File: src/rtl/punc_mem_arbiter_if.sv
// ---------------------------------------------------------------------------
// punc_mem_arbiter_if
//   Bundles the two requester ports (PUnC core = cpu_*, debug/loader = dbg_*)
//   and the single-port memory side of the PUnC memory arbiter.
//
//   Requester signals (per port cpu_/dbg_):
//     *_req    request, held until granted
//     *_we     1 = write, 0 = read
//     *_addr   word address
//     *_wdata  write data
//     *_gnt    combinational grant
//     *_rvalid read data valid (one cycle after a granted read)
//     *_rdata  read data
//   Memory signals:
//     mem_addr, mem_w_en, mem_w_data  driven by the arbiter
//     mem_r_data                      synchronous read data from memory
//
//   Modports:
//     master : the environment (requesters and the memory itself)
//     slave  : the arbiter
// ---------------------------------------------------------------------------
interface punc_mem_arbiter_if #(
  parameter int ADDR_W = 16,
  parameter int DATA_W = 16
);
  logic              cpu_req;
  logic              cpu_we;
  logic [ADDR_W-1:0] cpu_addr;
  logic [DATA_W-1:0] cpu_wdata;
  logic              cpu_gnt;
  logic              cpu_rvalid;
  logic [DATA_W-1:0] cpu_rdata;

  logic              dbg_req;
  logic              dbg_we;
  logic [ADDR_W-1:0] dbg_addr;
  logic [DATA_W-1:0] dbg_wdata;
  logic              dbg_gnt;
  logic              dbg_rvalid;
  logic [DATA_W-1:0] dbg_rdata;

  logic [ADDR_W-1:0] mem_addr;
  logic              mem_w_en;
  logic [DATA_W-1:0] mem_w_data;
  logic [DATA_W-1:0] mem_r_data;

  modport master (
    output cpu_req, cpu_we, cpu_addr, cpu_wdata,
    input  cpu_gnt, cpu_rvalid, cpu_rdata,
    output dbg_req, dbg_we, dbg_addr, dbg_wdata,
    input  dbg_gnt, dbg_rvalid, dbg_rdata,
    input  mem_addr, mem_w_en, mem_w_data,
    output mem_r_data
  );

  modport slave (
    input  cpu_req, cpu_we, cpu_addr, cpu_wdata,
    output cpu_gnt, cpu_rvalid, cpu_rdata,
    input  dbg_req, dbg_we, dbg_addr, dbg_wdata,
    output dbg_gnt, dbg_rvalid, dbg_rdata,
    output mem_addr, mem_w_en, mem_w_data,
    input  mem_r_data
  );
endinterface

File: src/rtl/punc_mem_arbiter.sv
// ---------------------------------------------------------------------------
// punc_mem_arbiter
//   Shares PUnC's single-port 16-bit memory between the CPU and a debug /
//   program-loader port. One access is granted per cycle. When both ports
//   request, the last granted port (owner) keeps the memory until it has
//   had BURST consecutive grants, then the other port gets it. Read data
//   (1-cycle latency) is flagged back to the port that issued the read.
//
//   Ports:
//     clk  rising-edge clock
//     rst  asynchronous reset, active low (0 = in reset)
//     bus  punc_mem_arbiter_if.slave - both requester ports plus memory side
// ---------------------------------------------------------------------------
module punc_mem_arbiter #(
  parameter int ADDR_W = 16,
  parameter int DATA_W = 16,
  parameter int BURST  = 4
) (
  input  logic               clk,
  input  logic               rst,
  punc_mem_arbiter_if.slave  bus
);

  localparam int              CNT_W   = $clog2(BURST + 1);
  localparam logic [CNT_W-1:0] BURST_C = CNT_W'(BURST);
  localparam logic [CNT_W-1:0] ONE_C   = CNT_W'(1);

  typedef enum logic {
    OWN_CPU = 1'b0,
    OWN_DBG = 1'b1
  } owner_e;

  typedef enum logic [1:0] {
    RD_NONE = 2'd0,
    RD_CPU  = 2'd1,
    RD_DBG  = 2'd2
  } rd_pend_e;

  owner_e            r_owner;
  owner_e            w_owner_next;
  logic [CNT_W-1:0]  r_burst_cnt;
  logic [CNT_W-1:0]  w_burst_cnt_next;
  rd_pend_e          r_rd_pend;
  rd_pend_e          w_rd_pend_next;

  logic              w_gnt_cpu;
  logic              w_gnt_dbg;
  logic [ADDR_W-1:0] w_mem_addr;
  logic              w_mem_w_en;
  logic [DATA_W-1:0] w_mem_w_data;

  // State register
  always_ff @(posedge clk or negedge rst) begin
    if (!rst) begin
      r_owner     <= OWN_CPU;
      r_burst_cnt <= '0;
      r_rd_pend   <= RD_NONE;
    end else begin
      r_owner     <= w_owner_next;
      r_burst_cnt <= w_burst_cnt_next;
      r_rd_pend   <= w_rd_pend_next;
    end
  end

  // Arbitration. Grants are gated by rst so every output is quiet while
  // reset is held, even though the grant path itself is combinational.
  always_comb begin
    w_gnt_cpu = 1'b0;
    w_gnt_dbg = 1'b0;
    if (rst) begin
      if (bus.cpu_req && bus.dbg_req) begin
        if (r_burst_cnt < BURST_C) begin
          w_gnt_cpu = (r_owner == OWN_CPU);
          w_gnt_dbg = (r_owner == OWN_DBG);
        end else begin
          // Owner has used its burst: hand over to the waiting port.
          w_gnt_cpu = (r_owner == OWN_DBG);
          w_gnt_dbg = (r_owner == OWN_CPU);
        end
      end else begin
        w_gnt_cpu = bus.cpu_req;
        w_gnt_dbg = bus.dbg_req;
      end
    end
  end

  // Memory mux: the granted port drives the memory, zeros when idle.
  always_comb begin
    w_mem_addr   = '0;
    w_mem_w_en   = 1'b0;
    w_mem_w_data = '0;
    if (w_gnt_cpu) begin
      w_mem_addr   = bus.cpu_addr;
      w_mem_w_en   = bus.cpu_we;
      w_mem_w_data = bus.cpu_wdata;
    end else if (w_gnt_dbg) begin
      w_mem_addr   = bus.dbg_addr;
      w_mem_w_en   = bus.dbg_we;
      w_mem_w_data = bus.dbg_wdata;
    end
  end

  // Next-state: owner / burst counter / pending read tag
  always_comb begin
    w_owner_next     = r_owner;
    w_burst_cnt_next = '0;       // an idle cycle restarts the burst
    w_rd_pend_next   = RD_NONE;
    if (w_gnt_cpu) begin
      if (r_owner == OWN_CPU) begin
        w_burst_cnt_next = (r_burst_cnt == BURST_C) ? BURST_C : r_burst_cnt + ONE_C;
      end else begin
        w_owner_next     = OWN_CPU;
        w_burst_cnt_next = ONE_C;
      end
      if (!bus.cpu_we) w_rd_pend_next = RD_CPU;
    end else if (w_gnt_dbg) begin
      if (r_owner == OWN_DBG) begin
        w_burst_cnt_next = (r_burst_cnt == BURST_C) ? BURST_C : r_burst_cnt + ONE_C;
      end else begin
        w_owner_next     = OWN_DBG;
        w_burst_cnt_next = ONE_C;
      end
      if (!bus.dbg_we) w_rd_pend_next = RD_DBG;
    end
  end

  assign bus.cpu_gnt    = w_gnt_cpu;
  assign bus.dbg_gnt    = w_gnt_dbg;
  assign bus.cpu_rvalid = (r_rd_pend == RD_CPU);
  assign bus.dbg_rvalid = (r_rd_pend == RD_DBG);
  assign bus.cpu_rdata  = bus.mem_r_data;
  assign bus.dbg_rdata  = bus.mem_r_data;
  assign bus.mem_addr   = w_mem_addr;
  assign bus.mem_w_en   = w_mem_w_en;
  assign bus.mem_w_data = w_mem_w_data;

endmodule

File: src/flat_wrapper.sv
// flat-port wrapper written by rule: the top's interface ports become plain ports
module punc_mem_arbiter_flat 
#(
  parameter int ADDR_W = 16,
  parameter int DATA_W = 16,
  parameter int BURST  = 4
)
  (clk, rst, bus_cpu_req, bus_cpu_we, bus_cpu_addr, bus_cpu_wdata, bus_cpu_gnt, bus_cpu_rvalid, bus_cpu_rdata, bus_dbg_req, bus_dbg_we, bus_dbg_addr, bus_dbg_wdata, bus_dbg_gnt, bus_dbg_rvalid, bus_dbg_rdata, bus_mem_addr, bus_mem_w_en, bus_mem_w_data, bus_mem_r_data);
  punc_mem_arbiter_if #(.ADDR_W(ADDR_W), .DATA_W(DATA_W)) bus_i ();
  input  logic clk;
  input  logic rst;
  input wire logic [$bits(bus_i.cpu_req)-1:0] bus_cpu_req;
  input wire logic [$bits(bus_i.cpu_we)-1:0] bus_cpu_we;
  input wire logic [$bits(bus_i.cpu_addr)-1:0] bus_cpu_addr;
  input wire logic [$bits(bus_i.cpu_wdata)-1:0] bus_cpu_wdata;
  output wire logic [$bits(bus_i.cpu_gnt)-1:0] bus_cpu_gnt;
  output wire logic [$bits(bus_i.cpu_rvalid)-1:0] bus_cpu_rvalid;
  output wire logic [$bits(bus_i.cpu_rdata)-1:0] bus_cpu_rdata;
  input wire logic [$bits(bus_i.dbg_req)-1:0] bus_dbg_req;
  input wire logic [$bits(bus_i.dbg_we)-1:0] bus_dbg_we;
  input wire logic [$bits(bus_i.dbg_addr)-1:0] bus_dbg_addr;
  input wire logic [$bits(bus_i.dbg_wdata)-1:0] bus_dbg_wdata;
  output wire logic [$bits(bus_i.dbg_gnt)-1:0] bus_dbg_gnt;
  output wire logic [$bits(bus_i.dbg_rvalid)-1:0] bus_dbg_rvalid;
  output wire logic [$bits(bus_i.dbg_rdata)-1:0] bus_dbg_rdata;
  output wire logic [$bits(bus_i.mem_addr)-1:0] bus_mem_addr;
  output wire logic [$bits(bus_i.mem_w_en)-1:0] bus_mem_w_en;
  output wire logic [$bits(bus_i.mem_w_data)-1:0] bus_mem_w_data;
  input wire logic [$bits(bus_i.mem_r_data)-1:0] bus_mem_r_data;
  assign bus_i.cpu_req = bus_cpu_req;
  assign bus_i.cpu_we = bus_cpu_we;
  assign bus_i.cpu_addr = bus_cpu_addr;
  assign bus_i.cpu_wdata = bus_cpu_wdata;
  assign bus_cpu_gnt = bus_i.cpu_gnt;
  assign bus_cpu_rvalid = bus_i.cpu_rvalid;
  assign bus_cpu_rdata = bus_i.cpu_rdata;
  assign bus_i.dbg_req = bus_dbg_req;
  assign bus_i.dbg_we = bus_dbg_we;
  assign bus_i.dbg_addr = bus_dbg_addr;
  assign bus_i.dbg_wdata = bus_dbg_wdata;
  assign bus_dbg_gnt = bus_i.dbg_gnt;
  assign bus_dbg_rvalid = bus_i.dbg_rvalid;
  assign bus_dbg_rdata = bus_i.dbg_rdata;
  assign bus_mem_addr = bus_i.mem_addr;
  assign bus_mem_w_en = bus_i.mem_w_en;
  assign bus_mem_w_data = bus_i.mem_w_data;
  assign bus_i.mem_r_data = bus_mem_r_data;
  punc_mem_arbiter #(.ADDR_W(ADDR_W), .DATA_W(DATA_W), .BURST(BURST)) u_core (.clk(clk), .rst(rst), .bus(bus_i));
endmodule
File: config.mk
export PLATFORM = ihp-sg13g2
export DESIGN_NAME = punc_mem_arbiter_flat
export DESIGN_NICKNAME = d
export VERILOG_FILES = /design/src/rtl/punc_mem_arbiter_if.sv /design/src/rtl/punc_mem_arbiter.sv /design/src/flat_wrapper.sv
export SDC_FILE = /design/constraint.sdc
export NUM_CORES = 1
export LEC_CHECK = 0
export BUFFER_PORTS_ARGS = -buffer_cell sg13g2_buf_2
export CORE_UTILIZATION = 35
export CTS_BUF_LIST = sg13g2_buf_4 sg13g2_buf_8
export DETAILED_ROUTE_END_ITERATION = 8
export PLACE_DENSITY = 0.91
export SLEW_MARGIN = 15
export SYNTH_ARGS = -nofsm -noshare
export SYNTH_HDL_FRONTEND = slang
export SYNTH_SLANG_ARGS = --single-unit
File: constraint.sdc
create_clock -name clk -period 1.2 [get_ports clk]
set_clock_uncertainty 0.2 [all_clocks]
set_input_delay 0.18 -clock clk [delete_from_list [all_inputs] [get_ports clk]]
set_output_delay 0.18 -clock clk [all_outputs]
set_load 0.01 [all_outputs]
==> results of run 1 <==
[what timing repair did]
item                       in CTS  in global routing
hold buffers                    2                  0
setup endpoints to repair      35                 36
setup buffers                   4                  1
hold endpoints to repair        2                  0
resized for setup              34                 30
pin swaps                      12                 23
[power by group through the flow]
| stage | combinational, mW | sequential (mW) | clock (mW) |
|---|---|---|---|
| CTS | 0.474 | 0.290 | 0.140 |
| finish | 0.552 | 0.289 | 0.138 |
| floorplan | 0.249 | 0.288 | 0 |
| global route | 0.591 | 0.291 | 0.150 |
| detailed placement | 0.403 | 0.290 | 0 |
| global placement | 0.392 | 0.289 | 0 |
[cells in the final DEF, fill, tap and decap left out]
cell / synthesis / routed
a22oi_1: 1 / 1
nand3b_1: 2 / 2
xor2_1: 2 / 2
buf_4: 2 / 5
nand2_1: 3 / 3
nor2b_1: 4 / 4
inv_1: 2 / 2
buf_16: 0 / 4
xnor2_1: 2 / 2
a21oi_2: 1 / 29
nor2_1: 2 / 2
nand2b_1: 3 / 3
o21ai_1: 3 / 3
mux2_2: 1 / 1
buf_1: 40 / 15
nand3_1: 35 / 35
or2_2: 1 / 1
dlygate4sd3_1: 0 / 2
a21oi_1: 36 / 8
buf_2: 1 / 115
nor3_1: 1 / 1
buf_8: 11 / 22
dfrbpq_1: 6 / 4
a21o_1: 34 / 34
dfrbpq_2: 0 / 2
[metal layers]
layer	global-route usage	part of all wire	up-vias
Metal5	0	0	-
Metal4	0.00183	0.036	0
Metal3	0.103	0.37	51
Metal2	0.217	0.59	713
Metal1	-	-	868
[area by class of cell]
cell class	count	area [um2]	area share
inverter	2	10.9	0.00289
timing repair buffer	160	1910	0.508
clock buffer	3	43.5	0.0115
sequential	6	298	0.0789
multi-input combinational	131	1500	0.399
[kinds of logic after synthesis]
kind of cell,Yosys count,share of synthesized area
and+or+nand+nor,51,0.206
buffers and inverters,56,0.267
DFF,6,0.131
muxes,1,0.00889
AOI/OAI and AO/OA,75,0.361
xor gates and xnor gates,4,0.0259
[tightest hold or removal path: stages (launching register included)]
cell and delay, ns:
dfrbpq_1 0.20, xnor2_1 0.08, nor2_1 0.03
[through the flow]
step                       util  TNS, ns  cells  hold WS (ns)
after floorplan               -    -1.88    193        0.0328
after CTS                 0.582    -5.79    301         0.141
final                     0.626    -5.80    302         0.136
after global routing      0.626    -7.59    302         0.160
after global placement    0.520   -0.275    291        0.0995
after detailed placement  0.521    -1.91    292         0.101
[registers in the layout, indices dropped and copies added (netlist names)]
register	cells
u_core.r_burst_cnt	3
u_core.r_rd_pend	2
u_core.r_owner	1
[final timing paths]
kind | start | endpoint | slack [ns] | depth (start not counted)
worst max-delay path | u_core.r_burst_cnt[2] | bus_mem_addr[2] | -0.19 | 6
worst min-delay path | u_core.r_burst_cnt[1] | u_core.r_burst_cnt[1] | 0.14 | 2
worst max register to register | u_core.r_burst_cnt[2] | u_core.r_rd_pend[1] | 0.09 | 6
worst min register to register | u_core.r_burst_cnt[1] | u_core.r_burst_cnt[1] | 0.14 | 2
max in group asynchronous | rst | u_core.r_burst_cnt[0] | 0.31 | 4
min in group asynchronous | rst | u_core.r_rd_pend[1] | 0.29 | 3
==> results.toml, run 1 <==
[status]
outcome = "complete, but fails checks"
violations = "negative setup slack"

[floorplanning]
ios = 155
dieArea_mm2 = 0.0132
tap_cells = 0
die_x_um = 115
core_area_mm2 = 0.00602
initial_utilization = 0.373
die_y_um = 115
row_count = 20

[hold_path]
hold_class = "reg2reg"

[job]
drv_cap = 0

[grt]
grt_pass1_wl_mm = 11.4
grt_usage = 0.0770
grt_max_degree = 9
globalRouteOverflowTotal = 0
grt_pass1_vias = 1643
antenna_found_initial = 0

[logic_synthesis]
yosysTopAreaCellShare = 0.192
yosysUniqueCellTypes = 22
synth-seq-cells = 6
ys.warnings.count = 1
syn_inst = 193
ys.flop_type = "dfrbpq_1"
syn_nets = 279
synth.top_cells.by_count = "buf_1, a21oi_1, nand3_1, a21o_1, buf_8"
syn_area_mm2 = 0.00224
postSynthAreaPerCell_um2 = 11.6
synth_top_cell_by_area = "a21o_1"
synth.most_common_cell = "buf_1"
yosysSeqAreaShare = 0.131
ys_top_cells_by_area = "a21o_1, a21oi_1, nand3_1, dfrbpq_1, buf_1"

[place]
placed_cell_area_mm2 = 0.00314
place_ws_ns = -0.193
dp_hpwl_mm = 6.22
io_buffers = 106
globalplace.congestion = 0.586

[detailed_routing]
vias = 1632
drc_errors = 0
route.metal4.wl_um = 281
first_pass_iters = 4
drt_first_iter_violations = 126
totalWireLength_mm = 7.87
metal2_length_mm = 4.67
wl_per_cell_um = 26.0
wl_metal3_mm = 2.92
ant_nets = 0
via_per_inst = 5.40

[final_layout]
nets = 390
fillerInstances = 322
antenna_cells = 0
final_area_mm2 = 0.00377
syn_to_final_growth_pct = 68.0
drive_gt1_frac = 0.593

[pwr]
swShare = 0.284
p_int_mw = 0.701
switching_power_mw = 0.278
peakVddDrop_mv = 1.20
p_seq_frac = 0.295
p_leak_nw = 183
combPwrFrac = 0.564
power_mw = 0.980
pwr_density_cell_mw_per_mm2 = 260
p_clk_frac = 0.141

[timing]
fin_crit_ns = 1.39
fmax_mhz = 717
layout_setup_ws_ns = -0.194
tightest_slew_ns = 0.157
fin_crit_sh = 1.16
slew_headroom = 0.937
setup_viol = 35
hold_viol = 0
rsz0062_at_grt = "true"
drv_slew = 0
drv_fanout = 0

[worst_setup_path]
critical-path-max-stage-delay_ns = 0.20
crit_arrival_ns = 1.01
start_kind = "flop"
cp_max_fo = 7
crit_family = "buffers and inverters"
worstPathRequired_ns = 0.82
end_kind = "primary output"
critical_path.slowest_cell = "dfrbpq_2"
crit_type = "reg2out"
critical_path_buf_inv_count = 3
path_cells = "xnor2_1 > buf_8 > buf_16 > a21oi_2 > a21o_1 > buf_2"

[clocking]
htree_levels = 1
clock_latency_ns = 0.16
cts_tree = "done"
cts_buffers = 3
clock-sinks = 6
cts_buffer_depth = 2
cts_root_buf = "buf_4"
clkSlewWorstSetupHoldPaths_ns = 0.03
Note: power is estimated with default switching activity, not from simulation.
==> run 2, diff against run 1 <==
Settings changed: CORE_UTILIZATION 35 to 42, PLACE_DENSITY 0.91 to 0.95.
Clock period 1.2 ns to 1.63 ns, I/O delays scaled along.
==> results.toml, run 2 (synthesis gave the netlist of run 1 again) <==
[floorplanning]
core_area_mm2 = 0.00493
die_y_um = 108
initial_utilization = 0.455
ios = 155
die_x_um = 108
dieArea_mm2 = 0.0117
tap_cells = 0
row_count = 18

[pwr]
power_mw = 0.578
pwr_density_cell_mw_per_mm2 = 195
p_leak_nw = 137
peakVddDrop_mv = 1.01

[final_layout]
finalNonFillerCells = 285
antenna_cells = 0
final_cell_mix = "buf_2, a21oi_1, nand3_1, a21o_1, buf_1"
largest_reg_flops = 3
syn_to_final_growth_pct = 31.8
nets = 373
fillerInstances = 316
regMostFlops = "u_core.r_burst_cnt"
reg_top3 = "u_core.r_burst_cnt x3, u_core.r_rd_pend x2, u_core.r_owner x1"
drive_gt1_frac = 0.418
final_common_cell = "buf_2"
final_util = 0.600
final_area_mm2 = 0.00296

[timing]
fmax_mhz = 643
layout_setup_ws_ns = 0.0750
tightest_slew_ns = 0.162
hold-worst-slack_ns = 0.00897
setup_viol = 0
fin_crit_ns = 1.56
slew_headroom = 0.935
hold_viol = 0
drv_slew = 0
drv_fanout = 0
rsz0062_at_grt = "false"
tns_ns = 0
fin_crit_sh = 0.954

[job]
drv_cap = 0

[worst_setup_path]
worstPathRequired_ns = 1.19
crit_family = "buffers and inverters"
cp_common_cell = "buf_2"
path_cells = "xnor2_1 > buf_1 > buf_2 > a21oi_1 > a21o_1 > buf_2"
crit_arrival_ns = 1.11
end_kind = "primary output"
crit_type = "reg2out"
critical-path-max-stage-delay_ns = 0.23
start_kind = "flop"
critical_path.slowest_cell = "dfrbpq_2"
critical_path_buf_inv_count = 3
cp_max_fo = 8

[place]
place_inst = 280
placed_cell_area_mm2 = 0.00288
io_buffers = 106
globalplace.congestion = 0.604
dp_hpwl_mm = 5.85
place_ws_ns = 0.107

[clocking]
clkSlewWorstSetupHoldPaths_ns = 0.03
htree_levels = 1
cts_root_buf = "buf_4"
clock-sinks = 6
clock_latency_ns = 0.16
cts_buffers = 3
cts_tree = "done"
cts_buffer_depth = 2

[detailed_routing]
wl_per_cell_um = 23.7
drt_first_iter_violations = 87
totalWireLength_mm = 6.75
drc_errors = 0
first_pass_iters = 4
via_per_inst = 5.37
vias = 1530
ant_nets = 0

[grt]
grt_pass1_wl_mm = 9.97
antenna_found_initial = 0
grt_usage = 0.0754
grt_max_degree = 9
globalRouteOverflowTotal = 0
grt_pass1_vias = 1518

[status]
outcome = "finished, final reports clean"

[hold_path]
hold_class = "in2reg"
==> run 2: cell types whose count changed in the layout (fill, tap and decap cells not counted) <==
cell,change
buf_8,-22
dfrbpq_2,-1
buf_2,-4
buf_1,+15
dfrbpq_1,+1
buf_16,-4
buf_4,-1
a21oi_2,-28
dlygate4sd3_1,-1
a21oi_1,+28
==> run 2: worst paths after layout <==
| kind | slack [ns] | cells past startpoint | to | startpoint |
|---|---|---|---|---|
| max in group asynchronous | 0.50 | 5 | u_core.r_burst_cnt[0] | rst |
| min | 0.009 | 2 | u_core.r_rd_pend[0] | bus_cpu_we |
| max | 0.07 | 6 | bus_mem_w_data[7] | u_core.r_burst_cnt[2] |
| min reg2reg | 0.13 | 2 | u_core.r_burst_cnt[1] | u_core.r_burst_cnt[1] |
| min in group asynchronous | 0.54 | 4 | u_core.r_burst_cnt[2] | rst |
| max reg2reg | 0.58 | 4 | u_core.r_burst_cnt[2] | u_core.r_owner |
==> run 2: repair_timing <==
action | in CTS | in global routing
endpoints found under the setup margin | 27 | 21
hold buffers | 1 | 0
hold endpoints to repair | 1 | 0
setup buffers | 1 | 0
gates cloned | 0 | 0
pin swaps | 1 | 0
gates resized for setup | 3 | 1
==> run 2: area by class of cell <==
class                   count  area [um2]  share of cell area
repair buffers            143        1260               0.425
clock buffers               3        43.5              0.0147
flip-flops and latches      6         296               0.100
inverters                   2        10.9             0.00368
multi-input cells         131        1350               0.457
==> run 2: per-layer routing <==
layer	share of wire	wire (um)	GRT usage
Metal2	0.54	3630	0.198
Metal3	0.43	2930	0.114
Metal4	0.028	188	0.00121
Metal5	0	0	0
==> run 2: power breakdown <==
part | switching, mW | internal [mW]
Clock | 0.0360 | 0.0670
Combinational | 0.125 | 0.137
Sequential | 0.00468 | 0.208
==> run 3, diff against run 2 <==
--- a/config.mk
+++ b/config.mk
@@ -11,3 +11,3 @@
 export DETAILED_ROUTE_END_ITERATION = 8
-export PLACE_DENSITY = 0.95
+export PLACE_DENSITY_LB_ADDON = 0.15
 export SLEW_MARGIN = 15
==> constraint.sdc (replaced) <==
create_clock -name clk -period 1.63 [get_ports clk]
set_clock_uncertainty 0.2 [all_clocks]
set_input_delay 0.0815 -clock clk [delete_from_list [all_inputs] [get_ports clk]]
set_output_delay 0.0815 -clock clk [all_outputs]
set_load 0.01 [all_outputs]
==> results.toml, run 3 (synthesis gave the netlist of run 1 again) <==
[status]
outcome = "finished, final reports clean"

[place]
dp_hpwl_mm = 5.82
place_inst = 277
placed_cell_area_mm2 = 0.00285
globalplace.congestion = 0.564
place_ws_ns = 0.289
io_buffers = 106

[clocking]
cts_tree = "done"
clock_latency_ns = 0.16
cts.repair.resized = 0
cts_root_buf = "buf_4"
cts_buffers = 3
htree_levels = 1
clkSlewWorstSetupHoldPaths_ns = 0.03
cts_buffer_depth = 2
clock-sinks = 6

[floorplanning]
tap_cells = 0
row_count = 18
dieArea_mm2 = 0.0117
die_x_um = 108
initial_utilization = 0.455
ios = 155
core_area_mm2 = 0.00493
die_y_um = 108

[worst_setup_path]
start_kind = "flop"
crit_type = "reg2out"
crit_arrival_ns = 1.21
worstPathRequired_ns = 1.35
cp_max_fo = 7
end_kind = "primary output"

[final_layout]
final_util = 0.650
largest_reg_flops = 3
final_common_cell = "buf_2"
antenna_cells = 0
final_area_mm2 = 0.00321
drive_gt1_frac = 0.380
syn_to_final_growth_pct = 42.8
reg_top3 = "u_core.r_burst_cnt x3, u_core.r_rd_pend x2, u_core.r_owner x1"
final_cell_mix = "buf_2, a21oi_1, nand3_1, a21o_1, buf_1"
regMostFlops = "u_core.r_burst_cnt"
fillerInstances = 286
nets = 388
finalNonFillerCells = 300

[detailed_routing]
totalWireLength_mm = 7.50
drt_first_iter_violations = 120
via_per_inst = 5.24
drc_errors = 0
wl_per_cell_um = 25.0
ant_nets = 0
vias = 1572
first_pass_iters = 4

[timing]
setup_viol = 0
tns_ns = 0
fin_crit_sh = 0.913
rsz0062_at_grt = "false"
fmax_mhz = 672
hold-worst-slack_ns = 0.0682
layout_setup_ws_ns = 0.141
hold_viol = 0
drv_slew = 0
slew_headroom = 0.935
fin_crit_ns = 1.49
tightest_slew_ns = 0.162
drv_fanout = 0

[grt]
grt_pass1_vias = 1675
grt_usage = 0.0857
grt_pass1_wl_mm = 11.4
globalRouteOverflowTotal = 0
antenna_found_initial = 0
grt_max_degree = 9

[hold_path]
hold_class = "in2async"

[pwr]
pwr_density_cell_mw_per_mm2 = 191
peakVddDrop_mv = 0.837
power_mw = 0.611
p_leak_nw = 129

[job]
drv_cap = 0
[run 3: changes by cell type in the layout (fill, tap and decap cells not counted), sizes merged]
cell | previous run | this run
buf | 145 | 143
dlygate4sd3 | 1 | 18
[run 3: what timing repair did]
item                                   4_1_cts  5_1_grt
hold buffers                                18        0
endpoints found under the hold margin       34        0
setup endpoints to repair                    0        3
setup buffers                                0        2
[run 3: cell type report]
cell class              instances  area (um2)  area share
repair buffers                158        1510       0.470
multi-input cells             131        1350       0.422
flip-flops and latches          6         294      0.0917
clock buffers                   3        43.5      0.0136
inverters                       2        10.9     0.00340
[run 3: layer usage]
layer	GRT usage	wire [um]	vias to the layer above
Metal1	-	-	861
Metal2	0.232	4380	693
Metal3	0.124	3080	18
Metal4	0.00121	40	0
Metal5	0	0	-
[run 3: power breakdown]
group | internal [mW] | switching, mW
combinational | 0.156 | 0.140
clock | 0.0670 | 0.0356
sequential | 0.208 | 0.00502
[run 3: final timing paths]
path / cells past startpoint / slack [ns] / end / start
min in group clk: 5 / 0.10 / u_core.r_rd_pend[1] / rst
max in group asynchronous: 3 / 0.95 / u_core.r_burst_cnt[2] / rst
max reg2reg: 5 / 0.40 / u_core.r_rd_pend[0] / u_core.r_owner
min: 2 / 0.07 / u_core.r_burst_cnt[1] / rst
min reg2reg: 2 / 0.13 / u_core.r_burst_cnt[1] / u_core.r_burst_cnt[1]
max: 6 / 0.14 / bus_mem_addr[4] / u_core.r_owner
[run 3: critical path, cell delays in order, from the launching register on]
cell and delay (ns):
dfrbpq_1 0.23, buf_1 0.15, xor2_1 0.15, a21oi_2 0.13, buf_1 0.16, a21o_1 0.14
buf_2 0.09
